$ cat config.mk
export PLATFORM = asap7
export DESIGN_NAME = regbank_sp_gen
export DESIGN_NICKNAME = d
export VERILOG_FILES = /design/src/rtl/regbank_sp_gen.sv
export SDC_FILE = /design/constraint.sdc
export NUM_CORES = 1
export LEC_CHECK = 0
export BUFFER_PORTS_ARGS = -buffer_cell BUFx4_ASAP7_75t_R
export CELL_PAD_IN_SITES_DETAIL_PLACEMENT = 0
export CELL_PAD_IN_SITES_GLOBAL_PLACEMENT = 1
export CORE_AREA = 1.2 1.2 43.4 43.6
export CORNER = TC
export DETAILED_ROUTE_END_ITERATION = 10
export DIE_AREA = 0 0 44.6 44.8
export PLACE_DENSITY = 0.69
export SLEW_MARGIN = 20
export SYNTH_ARGS = -nofsm -noshare
export SYNTH_HDL_FRONTEND = slang
export SYNTH_SLANG_ARGS = --single-unit
$ cat constraint.sdc
# times in ps, capacitances in fF
create_clock -name clk -period 2150 [get_ports clk]
set_input_delay 215 -clock clk [delete_from_list [all_inputs] [get_ports clk]]
set_output_delay 215 -clock clk [all_outputs]
set_load 0.5 [all_outputs]
$ cat src/rtl/regbank_sp_gen.sv
// Register bank with hard-wired r0, NUM_REGS-1 general registers and a bounded
// stack pointer at index NUM_REGS; two combinational read ports, one write port.
module regbank_sp_gen #(
  parameter int unsigned DATA_W   = 32,
  parameter int unsigned ADDR_W   = 5,
  parameter int unsigned NUM_REGS = 16,
  parameter int unsigned SP_RESET = 900,
  parameter int unsigned SP_STEP  = 4,
  parameter int unsigned SP_MIN   = 0,
  parameter int unsigned SP_MAX   = 4092,
  parameter int unsigned BYPASS   = 1
) (
  input  logic              clk,
  input  logic              rst,
  input  logic [ADDR_W-1:0] rd1,
  input  logic [ADDR_W-1:0] rd2,
  input  logic              re1,
  input  logic              re2,
  output logic [DATA_W-1:0] data_out1,
  output logic [DATA_W-1:0] data_out2,
  input  logic [ADDR_W-1:0] wr,
  input  logic              we,
  input  logic [DATA_W-1:0] data_in,
  input  logic [1:0]        incdec,
  output logic [DATA_W-1:0] sp_out,
  output logic              sp_ovf,
  output logic              sp_unf,
  input  logic              flag_clr
);

  localparam int unsigned NUM_ADDR = 2 ** ADDR_W;
  localparam logic [ADDR_W-1:0] SP_IDX = ADDR_W'(NUM_REGS);

  logic [DATA_W-1:0] regs [1:NUM_REGS-1];
  logic [DATA_W-1:0] sp;
  logic [DATA_W-1:0] view [0:NUM_ADDR-1];

  logic              wr_valid;
  logic              sp_wr;
  logic              hit1;
  logic              hit2;
  logic [DATA_W:0]   sp_inc_ext;
  logic              inc_refuse;
  logic              dec_refuse;
  logic [DATA_W-1:0] sp_next;
  logic              ovf_set;
  logic              unf_set;

  // Flat read view: r0 and addresses above SP read as zero.
  for (genvar g = 0; g < NUM_ADDR; g++) begin : g_view
    if (g == 0) begin : g_zero
      assign view[g] = {DATA_W{1'b0}};
    end else if (g < NUM_REGS) begin : g_gpr
      assign view[g] = regs[g];
    end else if (g == NUM_REGS) begin : g_sp
      assign view[g] = sp;
    end else begin : g_oob
      assign view[g] = {DATA_W{1'b0}};
    end
  end

  assign wr_valid = we && (wr != {ADDR_W{1'b0}}) && (wr <= SP_IDX);
  assign sp_wr    = we && (wr == SP_IDX);
  assign hit1     = (BYPASS != 0) && wr_valid && (wr == rd1);
  assign hit2     = (BYPASS != 0) && wr_valid && (wr == rd2);

  // Read ports: gated to zero when disabled, forward write data on an address match.
  always_comb begin
    data_out1 = {DATA_W{1'b0}};
    data_out2 = {DATA_W{1'b0}};
    if (re1) begin
      data_out1 = hit1 ? data_in : view[rd1];
    end else begin
      data_out1 = {DATA_W{1'b0}};
    end
    if (re2) begin
      data_out2 = hit2 ? data_in : view[rd2];
    end else begin
      data_out2 = {DATA_W{1'b0}};
    end
  end

  // Bound checks are done one bit wider so SP near the top of the range cannot wrap.
  assign sp_inc_ext = {1'b0, sp} + (DATA_W+1)'(SP_STEP);
  assign inc_refuse = sp_inc_ext > (DATA_W+1)'(SP_MAX);
  assign dec_refuse = {1'b0, sp} < ((DATA_W+1)'(SP_MIN) + (DATA_W+1)'(SP_STEP));

  // Next SP value: direct write beats inc/dec; refused ops hold SP and raise a flag.
  always_comb begin
    sp_next = sp;
    ovf_set = 1'b0;
    unf_set = 1'b0;
    if (sp_wr) begin
      sp_next = data_in;
    end else begin
      case (incdec)
        2'b01: begin
          if (inc_refuse) begin
            ovf_set = 1'b1;
          end else begin
            sp_next = sp_inc_ext[DATA_W-1:0];
          end
        end
        2'b10: begin
          if (dec_refuse) begin
            unf_set = 1'b1;
          end else begin
            sp_next = sp - DATA_W'(SP_STEP);
          end
        end
        default: sp_next = sp;
      endcase
    end
  end

  // General-register storage.
  always_ff @(posedge clk or posedge rst) begin
    if (rst) begin
      for (int i = 1; i < int'(NUM_REGS); i++) begin
        regs[i] <= {DATA_W{1'b0}};
      end
    end else begin
      for (int i = 1; i < int'(NUM_REGS); i++) begin
        if (we && (wr == ADDR_W'(i))) begin
          regs[i] <= data_in;
        end
      end
    end
  end

  // SP and sticky flags; a new refusal wins over a same-cycle clear.
  always_ff @(posedge clk or posedge rst) begin
    if (rst) begin
      sp     <= DATA_W'(SP_RESET);
      sp_ovf <= 1'b0;
      sp_unf <= 1'b0;
    end else begin
      sp     <= sp_next;
      sp_ovf <= ovf_set | (sp_ovf & ~flag_clr);
      sp_unf <= unf_set | (sp_unf & ~flag_clr);
    end
  end

  assign sp_out = sp;

endmodule

==> qor.csv, run 1 <==
stage,metric,value,unit
global_route,grt_max_degree,118,
logic_synthesis,ys_seq_area_share,36.8,%
logic_synthesis,yosysTopAreaCellShare,36.8,%
timing,max_freq,947,MHz
logic_synthesis,synthCells,4151,
power_and_ir_drop,powerDensity,1680,nW/um^2
finish,regArea,195,um^2
logic_synthesis,ys_top_cells_by_count,"699 x NAND2x1, 517 x OA211x2, 514 x DFFASRHQNx1, 505 x OA21x2, 430 x BUFx2",
clocking,cts_resized,0,
timing,tns,0,ps
power_and_ir_drop,p_comb_share,35.2,%
status,status,"complete, no violations",
clocking,htree_levels,1,
clocking,insertion_delay,104,ps
placed_design,portBuffers,152,
finish,nets,4533,
finish,multiInputGateArea,286,um^2
clocking,tritoncts,built,
die,die_h,44.8,um
timing,rsz0062_at_grt,no,
die,placementRows,156,
clocking,clk_pin_slew,19,ps
die,dieArea,2000,um^2
setup_path,worstPathCellList,"BUFx10, BUFx6f, BUFx3, BUFx3, OR2x2, OAI21x1, AO221x1, AND3x1, OAI21x1, OAI21x1, OA211x2, BUFx4",
setup_path,cpMostUsedCell,OAI21x1,
logic_synthesis,synth.distinct_cells,41,
detailed_routing,remaining_drc_errors,0,
finish,fill_cells,8207,
logic_synthesis,yosysTopAreaCell,DFFASRHQNx1,
timing,final.min_clock_period,1056,ps
timing,setup_viol,0,
placed_design,place.detailed.hpwl,10.2,mm
placed_design,globalplace.congestion,0.586,
worst_hold_path,min-delay-path-class,register to register,
finish,synthToLayoutAreaGrowth,7.09,%
die,core,1770,um^2
detailed_routing,first_pass_iters,5,
timing,slew_headroom,14.1,%
setup_path,critPathRequiredTime,1935,ps
die,start_util,29.9,%
setup_path,worstSetupStartpointType,input pin,
logic_synthesis,synth_area_leaders,"DFFASRHQNx1 37%, NAND2x1 12%, OA211x2 11%",
setup_path,endpoint_kind,output port,
clocking,cts_buffer_depth,3,
finish,stdcell_area,567,um^2
power_and_ir_drop,p_sw_share,33.6,%
clocking,cts.sinks,514,
power_and_ir_drop,p_switching,320,uW
clocking,cts-root-buf,BUFx8,
power_and_ir_drop,p_leak,0.409,uW
setup_path,worst_ep_arrival_time,841,ps
placed_design,post_dp_cell_area,553,um^2
logic_synthesis,synth_most_common_cell,NAND2x1,
power_and_ir_drop,power_frac_seq,42.3,%
detailed_routing,wl_per_cell,3.57,um
die,io_pins,153,
clocking,cts_made_buffers,29,
detailed_routing,drtIter0Drc,1179,
power_and_ir_drop,power.internal,631,uW
global_route,grt.overflow.total,0,
detailed_routing,dr_total_vias,43314,
finish,drive_above_1_share,33.3,%
setup_path,worst_path_max_delay_cell,BUFx3,
finish,finalCoreUtilization,32.0,%
global_route,grt_pass1_vias,36011,
clocking,ctsHoldBuffers,0,
setup_path,criticalPathCategory,input pin to output port,
clocking,post_cts.repair.setup_buffers,0,
timing,worst_pin_slew,275,ps
power_and_ir_drop,ir_drop,0.805,mV
logic_synthesis,ys_seq_elements,514,
timing,finClkSkew,9.86,ps
detailed_routing,wirelength,17.5,mm
finish,diodes,0,
timing,post-route-period-util,49.1,%
logic_synthesis,ys_warn_count,1,
setup_path,path_max_fanout,75,
detailed_routing,via_per_inst,8.86,
global_route,grt_use_total,10.0,%
timing,hold_viol,0,
detailed_routing,ant_nets,0,
logic_synthesis,synthFlopType,DFFASRHQNx1,
setup_path,max_stage_delay,96,ps
timing,final-max-slew-violation-count,0,
logic_synthesis,syn_area,530,um^2
logic_synthesis,async_flop_share,100,%
job,cap_violations,0,
die,die_w,44.6,um
power_and_ir_drop,clock_power_share,22.5,%
global_route,grt_pass1_wl,24.5,mm
logic_synthesis,synth_area_per_cell,0.128,um^2
## power by group through the flow
| stage | Clock, uW | Combinational, uW | Sequential, uW |
|---|---|---|---|
| after detailed placement | 0 | 330 | 408 |
| after CTS | 216 | 331 | 402 |
| after floorplan | 0 | 299 | 395 |
| after global placement | 0 | 328 | 409 |
| after global routing | 223 | 349 | 407 |
| final | 214 | 335 | 403 |
## layout make-up
class	count	area share (%)
inverter	375	2.94
clock inverter	12	0.182
sequential	514	34.3
tap	391	2.01
tie	514	3.96
timing repair buffer	226	4.33
multi-input combinational	2818	50.3
clock buffer	40	1.89
## state kept, by name, summed over array words and instances, names as in the netlist
name / flops
sp_out: 32
sp_ovf: 1
sp_unf: 1
regs: 480
## cells in the final DEF, fill, tap and decap left out, types with 7 or more instances in the layout
| master | instances |
|---|---|
| NAND2x1 | 699 |
| OA211x2 | 517 |
| DFFASRHQNx1 | 514 |
| TIEHIx1 | 514 |
| OA21x2 | 505 |
| INVx1 | 366 |
| AO21x1 | 266 |
| OR3x1 | 187 |
| BUFx4 | 150 |
| OAI21x1 | 121 |
| OR2x2 | 89 |
| AND3x1 | 80 |
| BUFx3 | 55 |
| AO221x1 | 50 |
| AND2x2 | 48 |
| OR4x1 | 37 |
| AOI21x1 | 35 |
| NOR2x1 | 32 |
| BUFx16f | 28 |
| XNOR2x2 | 26 |
| AOI211x1 | 24 |
| AND5x1 | 14 |
| AND4x1 | 14 |
| BUFx6f | 13 |
| OR5x1 | 12 |
| AO32x1 | 11 |
| OA22x2 | 9 |
| NOR3x1 | 8 |
| BUFx8 | 8 |
| INVx4 | 7 |
| BUFx10 | 7 |
## worst max-delay path, delay by kind of cell
kind,cells,cell delay (ps)
compound gates,5,118
buf+inv,5,305
simple gates,2,68
## logic make-up after synthesis
group / synth area share [%]
xor+xnor: 0.969
other cells: 0.00826
buf+inv: 9.30
compound gates: 32.3
flops: 36.8
simple gates: 20.7
## worst paths after layout
kind | endpoint | cells past startpoint | slack, ps | from
max | data_out2[1] | 12 | 1094 | rd2[1]
min | sp_ovf$_DFF_PP0_ | 1 | 57 | sp_ovf$_DFF_PP0_
max reg2reg | sp_out[27]$_DFFE_PP0P_ | 8 | 1521 | sp_out[3]$_DFFE_PP0P_
min reg2reg | sp_ovf$_DFF_PP0_ | 1 | 57 | sp_ovf$_DFF_PP0_
max in group asynchronous | sp_out[8]$_DFFE_PP1P_ | 4 | 1611 | rst
min in group asynchronous | regs[38]$_DFFE_PP0P_ | 2 | 136 | rst
## metal layers
| metal | routed length [um] | part of all wire [%] | vias to the layer above | global-route usage, % |
|---|---|---|---|---|
| M7 | 0 | 0 | - | 0 |
| M6 | 0 | 0 | 0 | 0 |
| M5 | 270 | 1.5 | 0 | 1.05 |
| M4 | 2240 | 13 | 233 | 2.71 |
| M3 | 8600 | 49 | 3317 | 21.1 |
| M2 | 6380 | 36 | 25255 | 23.9 |
| M1 | - | - | 14509 | - |
## through the flow
| step | hold WS, ps | cells | total power (uW) | setup slack, ps |
|---|---|---|---|---|
| 2_1_floorplan | 54.9 | 4664 | 694 | 955 |
| 3_3_place_gp | 56.9 | 4829 | 737 | 1154 |
| 3_5_place_dp | 57.9 | 4829 | 738 | 1148 |
| 4_1_cts | 57.3 | 4881 | 949 | 1149 |
| 5_1_grt | 58.1 | 4890 | 978 | 1095 |
| 6_report | 57.4 | 4890 | 951 | 1094 |
Power figures use the tool's default switching activity.
==> run 2, diff against run 1 <==
PLACE_DENSITY = 0.67   (was 0.69)
clock period = 1090 ps   (was 2150 ps; I/O delays follow)
==> qor.csv, run 2 (synthesis results as in run 1) <==
stage,metric,value,unit
power_and_ir_drop,p_sw_share,33.7,%
power_and_ir_drop,clock_power_share,22.7,%
power_and_ir_drop,power_frac_seq,42.1,%
finish,layout.cells.non_filler,4890,
timing,rsz0062_at_grt,no,
die,die_w,44.6,um
global_route,grt.overflow.total,0,
timing,finClkSkew,11.8,ps
finish,mostFrequentLayoutCell,NAND2x1,
finish,diodes,0,
die,placementRows,156,
global_route,grt_pass1_wl,24.4,mm
detailed_routing,wl_per_cell,3.58,um
timing,final.min_clock_period,831,ps
setup_path,path_max_fanout,49,
timing,hold_slack,18.4,ps
finish,drive_above_1_share,33.3,%
die,start_util,29.9,%
timing,tns,0,ps
finish,nets,4531,
finish,final_cell_mix,"699 x NAND2x1, 517 x OA211x2, 514 x DFFASRHQNx1, 514 x TIEHIx1, 505 x OA21x2",
clocking,tritoncts,built,
global_route,grt_pass1_vias,35460,
detailed_routing,ant_nets,0,
finish,top_register,regs,
power_and_ir_drop,p_comb_share,35.2,%
die,dieArea,2000,um^2
timing,post-route-period-util,76.2,%
placed_design,place.detailed.hpwl,10.3,mm
timing,setup_viol,0,
clocking,cts_made_buffers,30,
power_and_ir_drop,power.internal,1250,uW
detailed_routing,remaining_drc_errors,0,
setup_path,criticalPathCategory,input pin to output port,
timing,final-max-slew-violation-count,0,
setup_path,worstSetupStartpointType,input pin,
clocking,post_cts.repair.setup_buffers,0,
clocking,cts_buffer_depth,3,
finish,stdcell_area,568,um^2
global_route,grt_use_total,10.0,%
detailed_routing,via_per_inst,8.90,
detailed_routing,dr_total_vias,43542,
detailed_routing,wirelength,17.5,mm
setup_path,endpoint_kind,output port,
timing,worst_pin_slew,298,ps
clocking,clk_pin_slew,19,ps
power_and_ir_drop,p_switching,635,uW
detailed_routing,drtIter0Drc,1081,
placed_design,place_inst,4826,
clocking,insertion_delay,110,ps
placed_design,post_dp_cell_area,553,um^2
timing,max_freq,1200,MHz
power_and_ir_drop,p_leak,0.409,uW
placed_design,globalplace.congestion,0.598,
clocking,ctsHoldBuffers,0,
timing,slew_headroom,6.74,%
power_and_ir_drop,powerDensity,3320,nW/um^2
worst_hold_path,min-delay-path-class,input pin to register,
placed_design,portBuffers,152,
clocking,cts.sinks,514,
die,core,1770,um^2
power_and_ir_drop,ir_drop,1.67,mV
timing,hold_viol,0,
finish,synthToLayoutAreaGrowth,7.19,%
clocking,htree_levels,1,
setup_path,critPathRequiredTime,981,ps
finish,largest_reg_flops,480,
detailed_routing,first_pass_iters,5,
status,status,"complete, no violations",
die,io_pins,153,
setup_path,worst_ep_arrival_time,722,ps
die,die_h,44.8,um
job,cap_violations,0,
clocking,cts-root-buf,BUFx8,
clocking,cts_resized,0,
global_route,grt_max_degree,110,
power_and_ir_drop,total_power,1880,uW
[run 2: changes by cell type in the layout (fill, tap and decap cells not counted), moves of 4 or more]
cell	before	now
BUFx2	2	7
BUFx6f	13	19
BUFx10	7	3
BUFx3	55	44
[run 2: metrics by stage]
step | setup slack, ps | utilization, %
after floorplan | 1.32 | -
after global placement | 313 | 31.2
after detailed placement | 300 | 31.2
after CTS | 299 | 31.9
after global routing | 264 | 32.0
final | 259 | 32.0
[run 2: worst paths after layout]
path	start	cells past startpoint	endpoint	slack [ps]
worst max-delay path	rd1[1]	11	data_out1[30]	259
worst min-delay path	flag_clr	2	sp_ovf$_DFF_PP0_	18
worst max register to register	sp_out[3]$_DFFE_PP0P_	8	sp_out[27]$_DFFE_PP0P_	465
worst min register to register	sp_ovf$_DFF_PP0_	1	sp_ovf$_DFF_PP0_	57
max in group asynchronous	rst	3	sp_out[2]$_DFFE_PP1P_	798
min in group asynchronous	rst	2	regs[223]$_DFFE_PP0P_	26
[run 2: worst max-delay path: stages]
cell and delay (ps):
BUFx4 33, INVx2 116, NAND2x1 140, BUFx6f 53
OAI21x1 20, OA21x2 33, AO32x1 37, AND2x2 24
OR3x1 32, OA211x2 37, BUFx4 26
[run 2: power by group through the flow]
stage          logic, uW  clock network (uW)  registers, uW
2_1_floorplan        589                   0            778
3_3_place_gp         649                   0            806
3_5_place_dp         652                   0            805
4_1_cts              654                 431            793
5_1_grt              690                 448            801
6_report             663                 428            794
[run 2: final cells by class]
type                       instances  area (um^2)
fill                            8292         1210
multi-input combinational       2818          286
sequential                       514          195
timing repair buffer             223         24.9
tie                              514         22.5
inverter                         375         16.7
tap                              391         11.4
clock buffer                      43         10.9
clock inverter                    12         1.05
[run 2: routing by layer]
| metal | wire, um | vias up | GRT usage (%) |
|---|---|---|---|
| M1 | - | 14507 | - |
| M2 | 6670 | 25420 | 24.6 |
| M4 | 2100 | 216 | 2.36 |
| M5 | 252 | 4 | 1.03 |
| M3 | 8500 | 3395 | 20.8 |
| M6 | 7 | 0 | 0 |
| M7 | 0 | - | 0 |
==> run 3, diff against run 2 <==
clock period = 773 ps   (was 1090 ps; I/O delays follow)
==> qor.csv, run 3 (synthesis results as in run 1) <==
stage,metric,value,unit
placed_design,portBuffers,152,
timing,max_freq,1550,MHz
power_and_ir_drop,p_sw_share,33.5,%
global_route,grt_use_total,10.2,%
power_and_ir_drop,clock_power_share,23.4,%
setup_path,critPathBufInv,4,
detailed_routing,ant_nets,0,
timing,rsz0062_at_grt,no,
job,cap_violations,0,
die,core,1770,um^2
clocking,cts_made_buffers,30,
setup_path,cp-startpoint,rd1[1],
power_and_ir_drop,powerDensity,4700,nW/um^2
clocking,insertion_delay,108,ps
worst_hold_path,min-delay-path-class,input pin to register,
finish,diodes,0,
power_and_ir_drop,p_leak,0.414,uW
finish,finalCoreUtilization,32.2,%
die,dieArea,2000,um^2
setup_path,path_depth,9,
timing,hold_slack,16.6,ps
detailed_routing,wl_per_cell,3.63,um
finish,top_register,regs,
detailed_routing,drtIter0Drc,1194,
timing,finClkSkew,11.7,ps
setup_path,reg2reg_setup_slack,174,ps
die,placementRows,156,
setup_path,r2r-start,sp_out[4]$_DFFE_PP0P_,
finish,stdcell_area,571,um^2
finish,mostFrequentLayoutCell,NAND2x1,
power_and_ir_drop,p_comb_share,34.9,%
detailed_routing,first_pass_iters,6,
finish,synthToLayoutAreaGrowth,7.82,%
timing,post-route-period-util,83.6,%
setup_path,path_max_fanout,58,
status,status,"complete, no violations",
die,io_pins,153,
power_and_ir_drop,power_frac_seq,41.7,%
global_route,grt_pass1_wl,24.8,mm
global_route,grt_max_degree,119,
setup_path,worstSetupEndpoint,data_out1[1],
clocking,cts_buffer_depth,3,
power_and_ir_drop,power.internal,1790,uW
detailed_routing,dr_total_vias,43821,
clocking,htree_levels,1,
placed_design,globalplace.congestion,0.585,
finish,drive_above_1_share,33.7,%
die,die_h,44.8,um
placed_design,place.detailed.hpwl,10.7,mm
placed_design,post_dp_cell_area,556,um^2
timing,hold_viol,0,
setup_path,endpoint_kind,output port,
die,die_w,44.6,um
finish,fill_cells,8271,
finish,largest_reg_flops,480,
global_route,grt.overflow.total,0,
power_and_ir_drop,p_switching,901,uW
timing,worst_pin_slew,258,ps
detailed_routing,routed-wl-m4,2.15,mm
timing,final.min_clock_period,647,ps
clocking,clk_pin_slew,19,ps
setup_path,worst_ep_arrival_time,569,ps
timing,slew_headroom,19.5,%
finish,final_cell_mix,"699 x NAND2x1, 517 x OA211x2, 514 x DFFASRHQNx1, 514 x TIEHIx1, 505 x OA21x2",
global_route,grt_pass1_vias,35654,
clocking,cts.sinks,514,
detailed_routing,wirelength,17.9,mm
setup_path,criticalPathCategory,input pin to output port,
setup_path,r2r_end,sp_out[27]$_DFFE_PP0P_,
timing,final-max-slew-violation-count,0,
timing,setup_viol,0,
setup_path,worstSetupStartpointType,input pin,
setup_path,worst_path_max_delay_cell,OA211x2,
power_and_ir_drop,ir_drop,2.61,mV
power_and_ir_drop,total_power,2690,uW
detailed_routing,via_per_inst,8.91,
clocking,cts-root-buf,BUFx8,
detailed_routing,remaining_drc_errors,0,
setup_path,worstRegToRegCells,8,
finish,nets,4558,
setup_path,cp_top_family,compound AO/OA/AOI/OAI gates,
clocking,post_cts.repair.setup_buffers,0,
clocking,tritoncts,built,
setup_path,max_stage_delay,101,ps
timing,tns,0,ps
setup_path,critPathRequiredTime,696,ps
detailed_routing,m3WireLength,8.61,mm
setup_path,worstPathCellList,"BUFx4, INVx2, BUFx6f, OA211x2, OR3x1, AO32x1, AO221x1, OA211x2, BUFx4",
detailed_routing,wl_m2,6.88,mm
die,start_util,29.9,%
run 3: cell count changes in the layout (fill, tap and decap cells not counted), sizes merged:
cell,change
BUF,+30
CKINVDC,+1
INV,-4
run 3: layout make-up:
cell class              instances  area (um^2)  area share [%]
multi-input cells            2818          286            50.0
flip-flops and latches        514          195            34.1
repair buffers                250         27.3            4.77
tie cells                     514         22.5            3.94
inverters                     375         16.7            2.93
clock buffers                  46         11.9            2.08
well taps                     391         11.4            2.00
clock inverters                 9         1.05           0.184
run 3: worst min path at each step:
stage / startpoint / end / cells after the start
final: flag_clr / sp_unf$_DFF_PP0_ / 4
after global routing: data_in[22] / regs[374]$_DFFE_PP0P_ / 2
after CTS: data_in[22] / regs[438]$_DFFE_PP0P_ / 2
after detailed placement: sp_ovf$_DFF_PP0_ / sp_ovf$_DFF_PP0_ / 1
after global placement: sp_ovf$_DFF_PP0_ / sp_ovf$_DFF_PP0_ / 1
after floorplan: sp_ovf$_DFF_PP0_ / sp_ovf$_DFF_PP0_ / 1
run 3: worst register-to-register path: stages (launching register included):
cell and delay, ps:
DFFASRHQNx1 108, OR4x1 70, OR3x2 69, NOR3x1 50
XNOR2x2 47, OR5x1 49, OR4x2 66, AO21x1 76
OA211x2 53
run 3: per-stage QoR:
| step | cells | setup slack [ps] |
|---|---|---|
| after global routing | 4917 | 130 |
| after detailed placement | 4851 | 156 |
| after global placement | 4851 | 170 |
| final | 4917 | 126 |
| after CTS | 4909 | 154 |
| after floorplan | 4664 | 39.4 |
run 3: power groups by stage:
| stage | clock [uW] | sequential [uW] | combinational [uW] |
|---|---|---|---|
| finish | 629 | 1120 | 938 |
| global route | 653 | 1130 | 977 |
| CTS | 632 | 1120 | 926 |
| detailed placement | 0 | 1140 | 922 |
| global placement | 0 | 1140 | 919 |
| floorplan | 0 | 1090 | 831 |
run 3: metal layers:
| metal | global-route usage, % | vias up | share of wire (%) |
|---|---|---|---|
| M7 | 0 | - | 0 |
| M6 | 0 | 0 | 0 |
| M5 | 0.926 | 0 | 1.3 |
| M4 | 2.70 | 187 | 12 |
| M3 | 21.0 | 3315 | 48 |
| M2 | 25.1 | 25758 | 39 |
| M1 | - | 14561 | - |
run 3: repair_timing:
| action | CTS | global route |
|---|---|---|
| endpoints found under the hold margin | 36 | 0 |
| gates resized for setup | 0 | 0 |
| hold buffers | 3 | 0 |
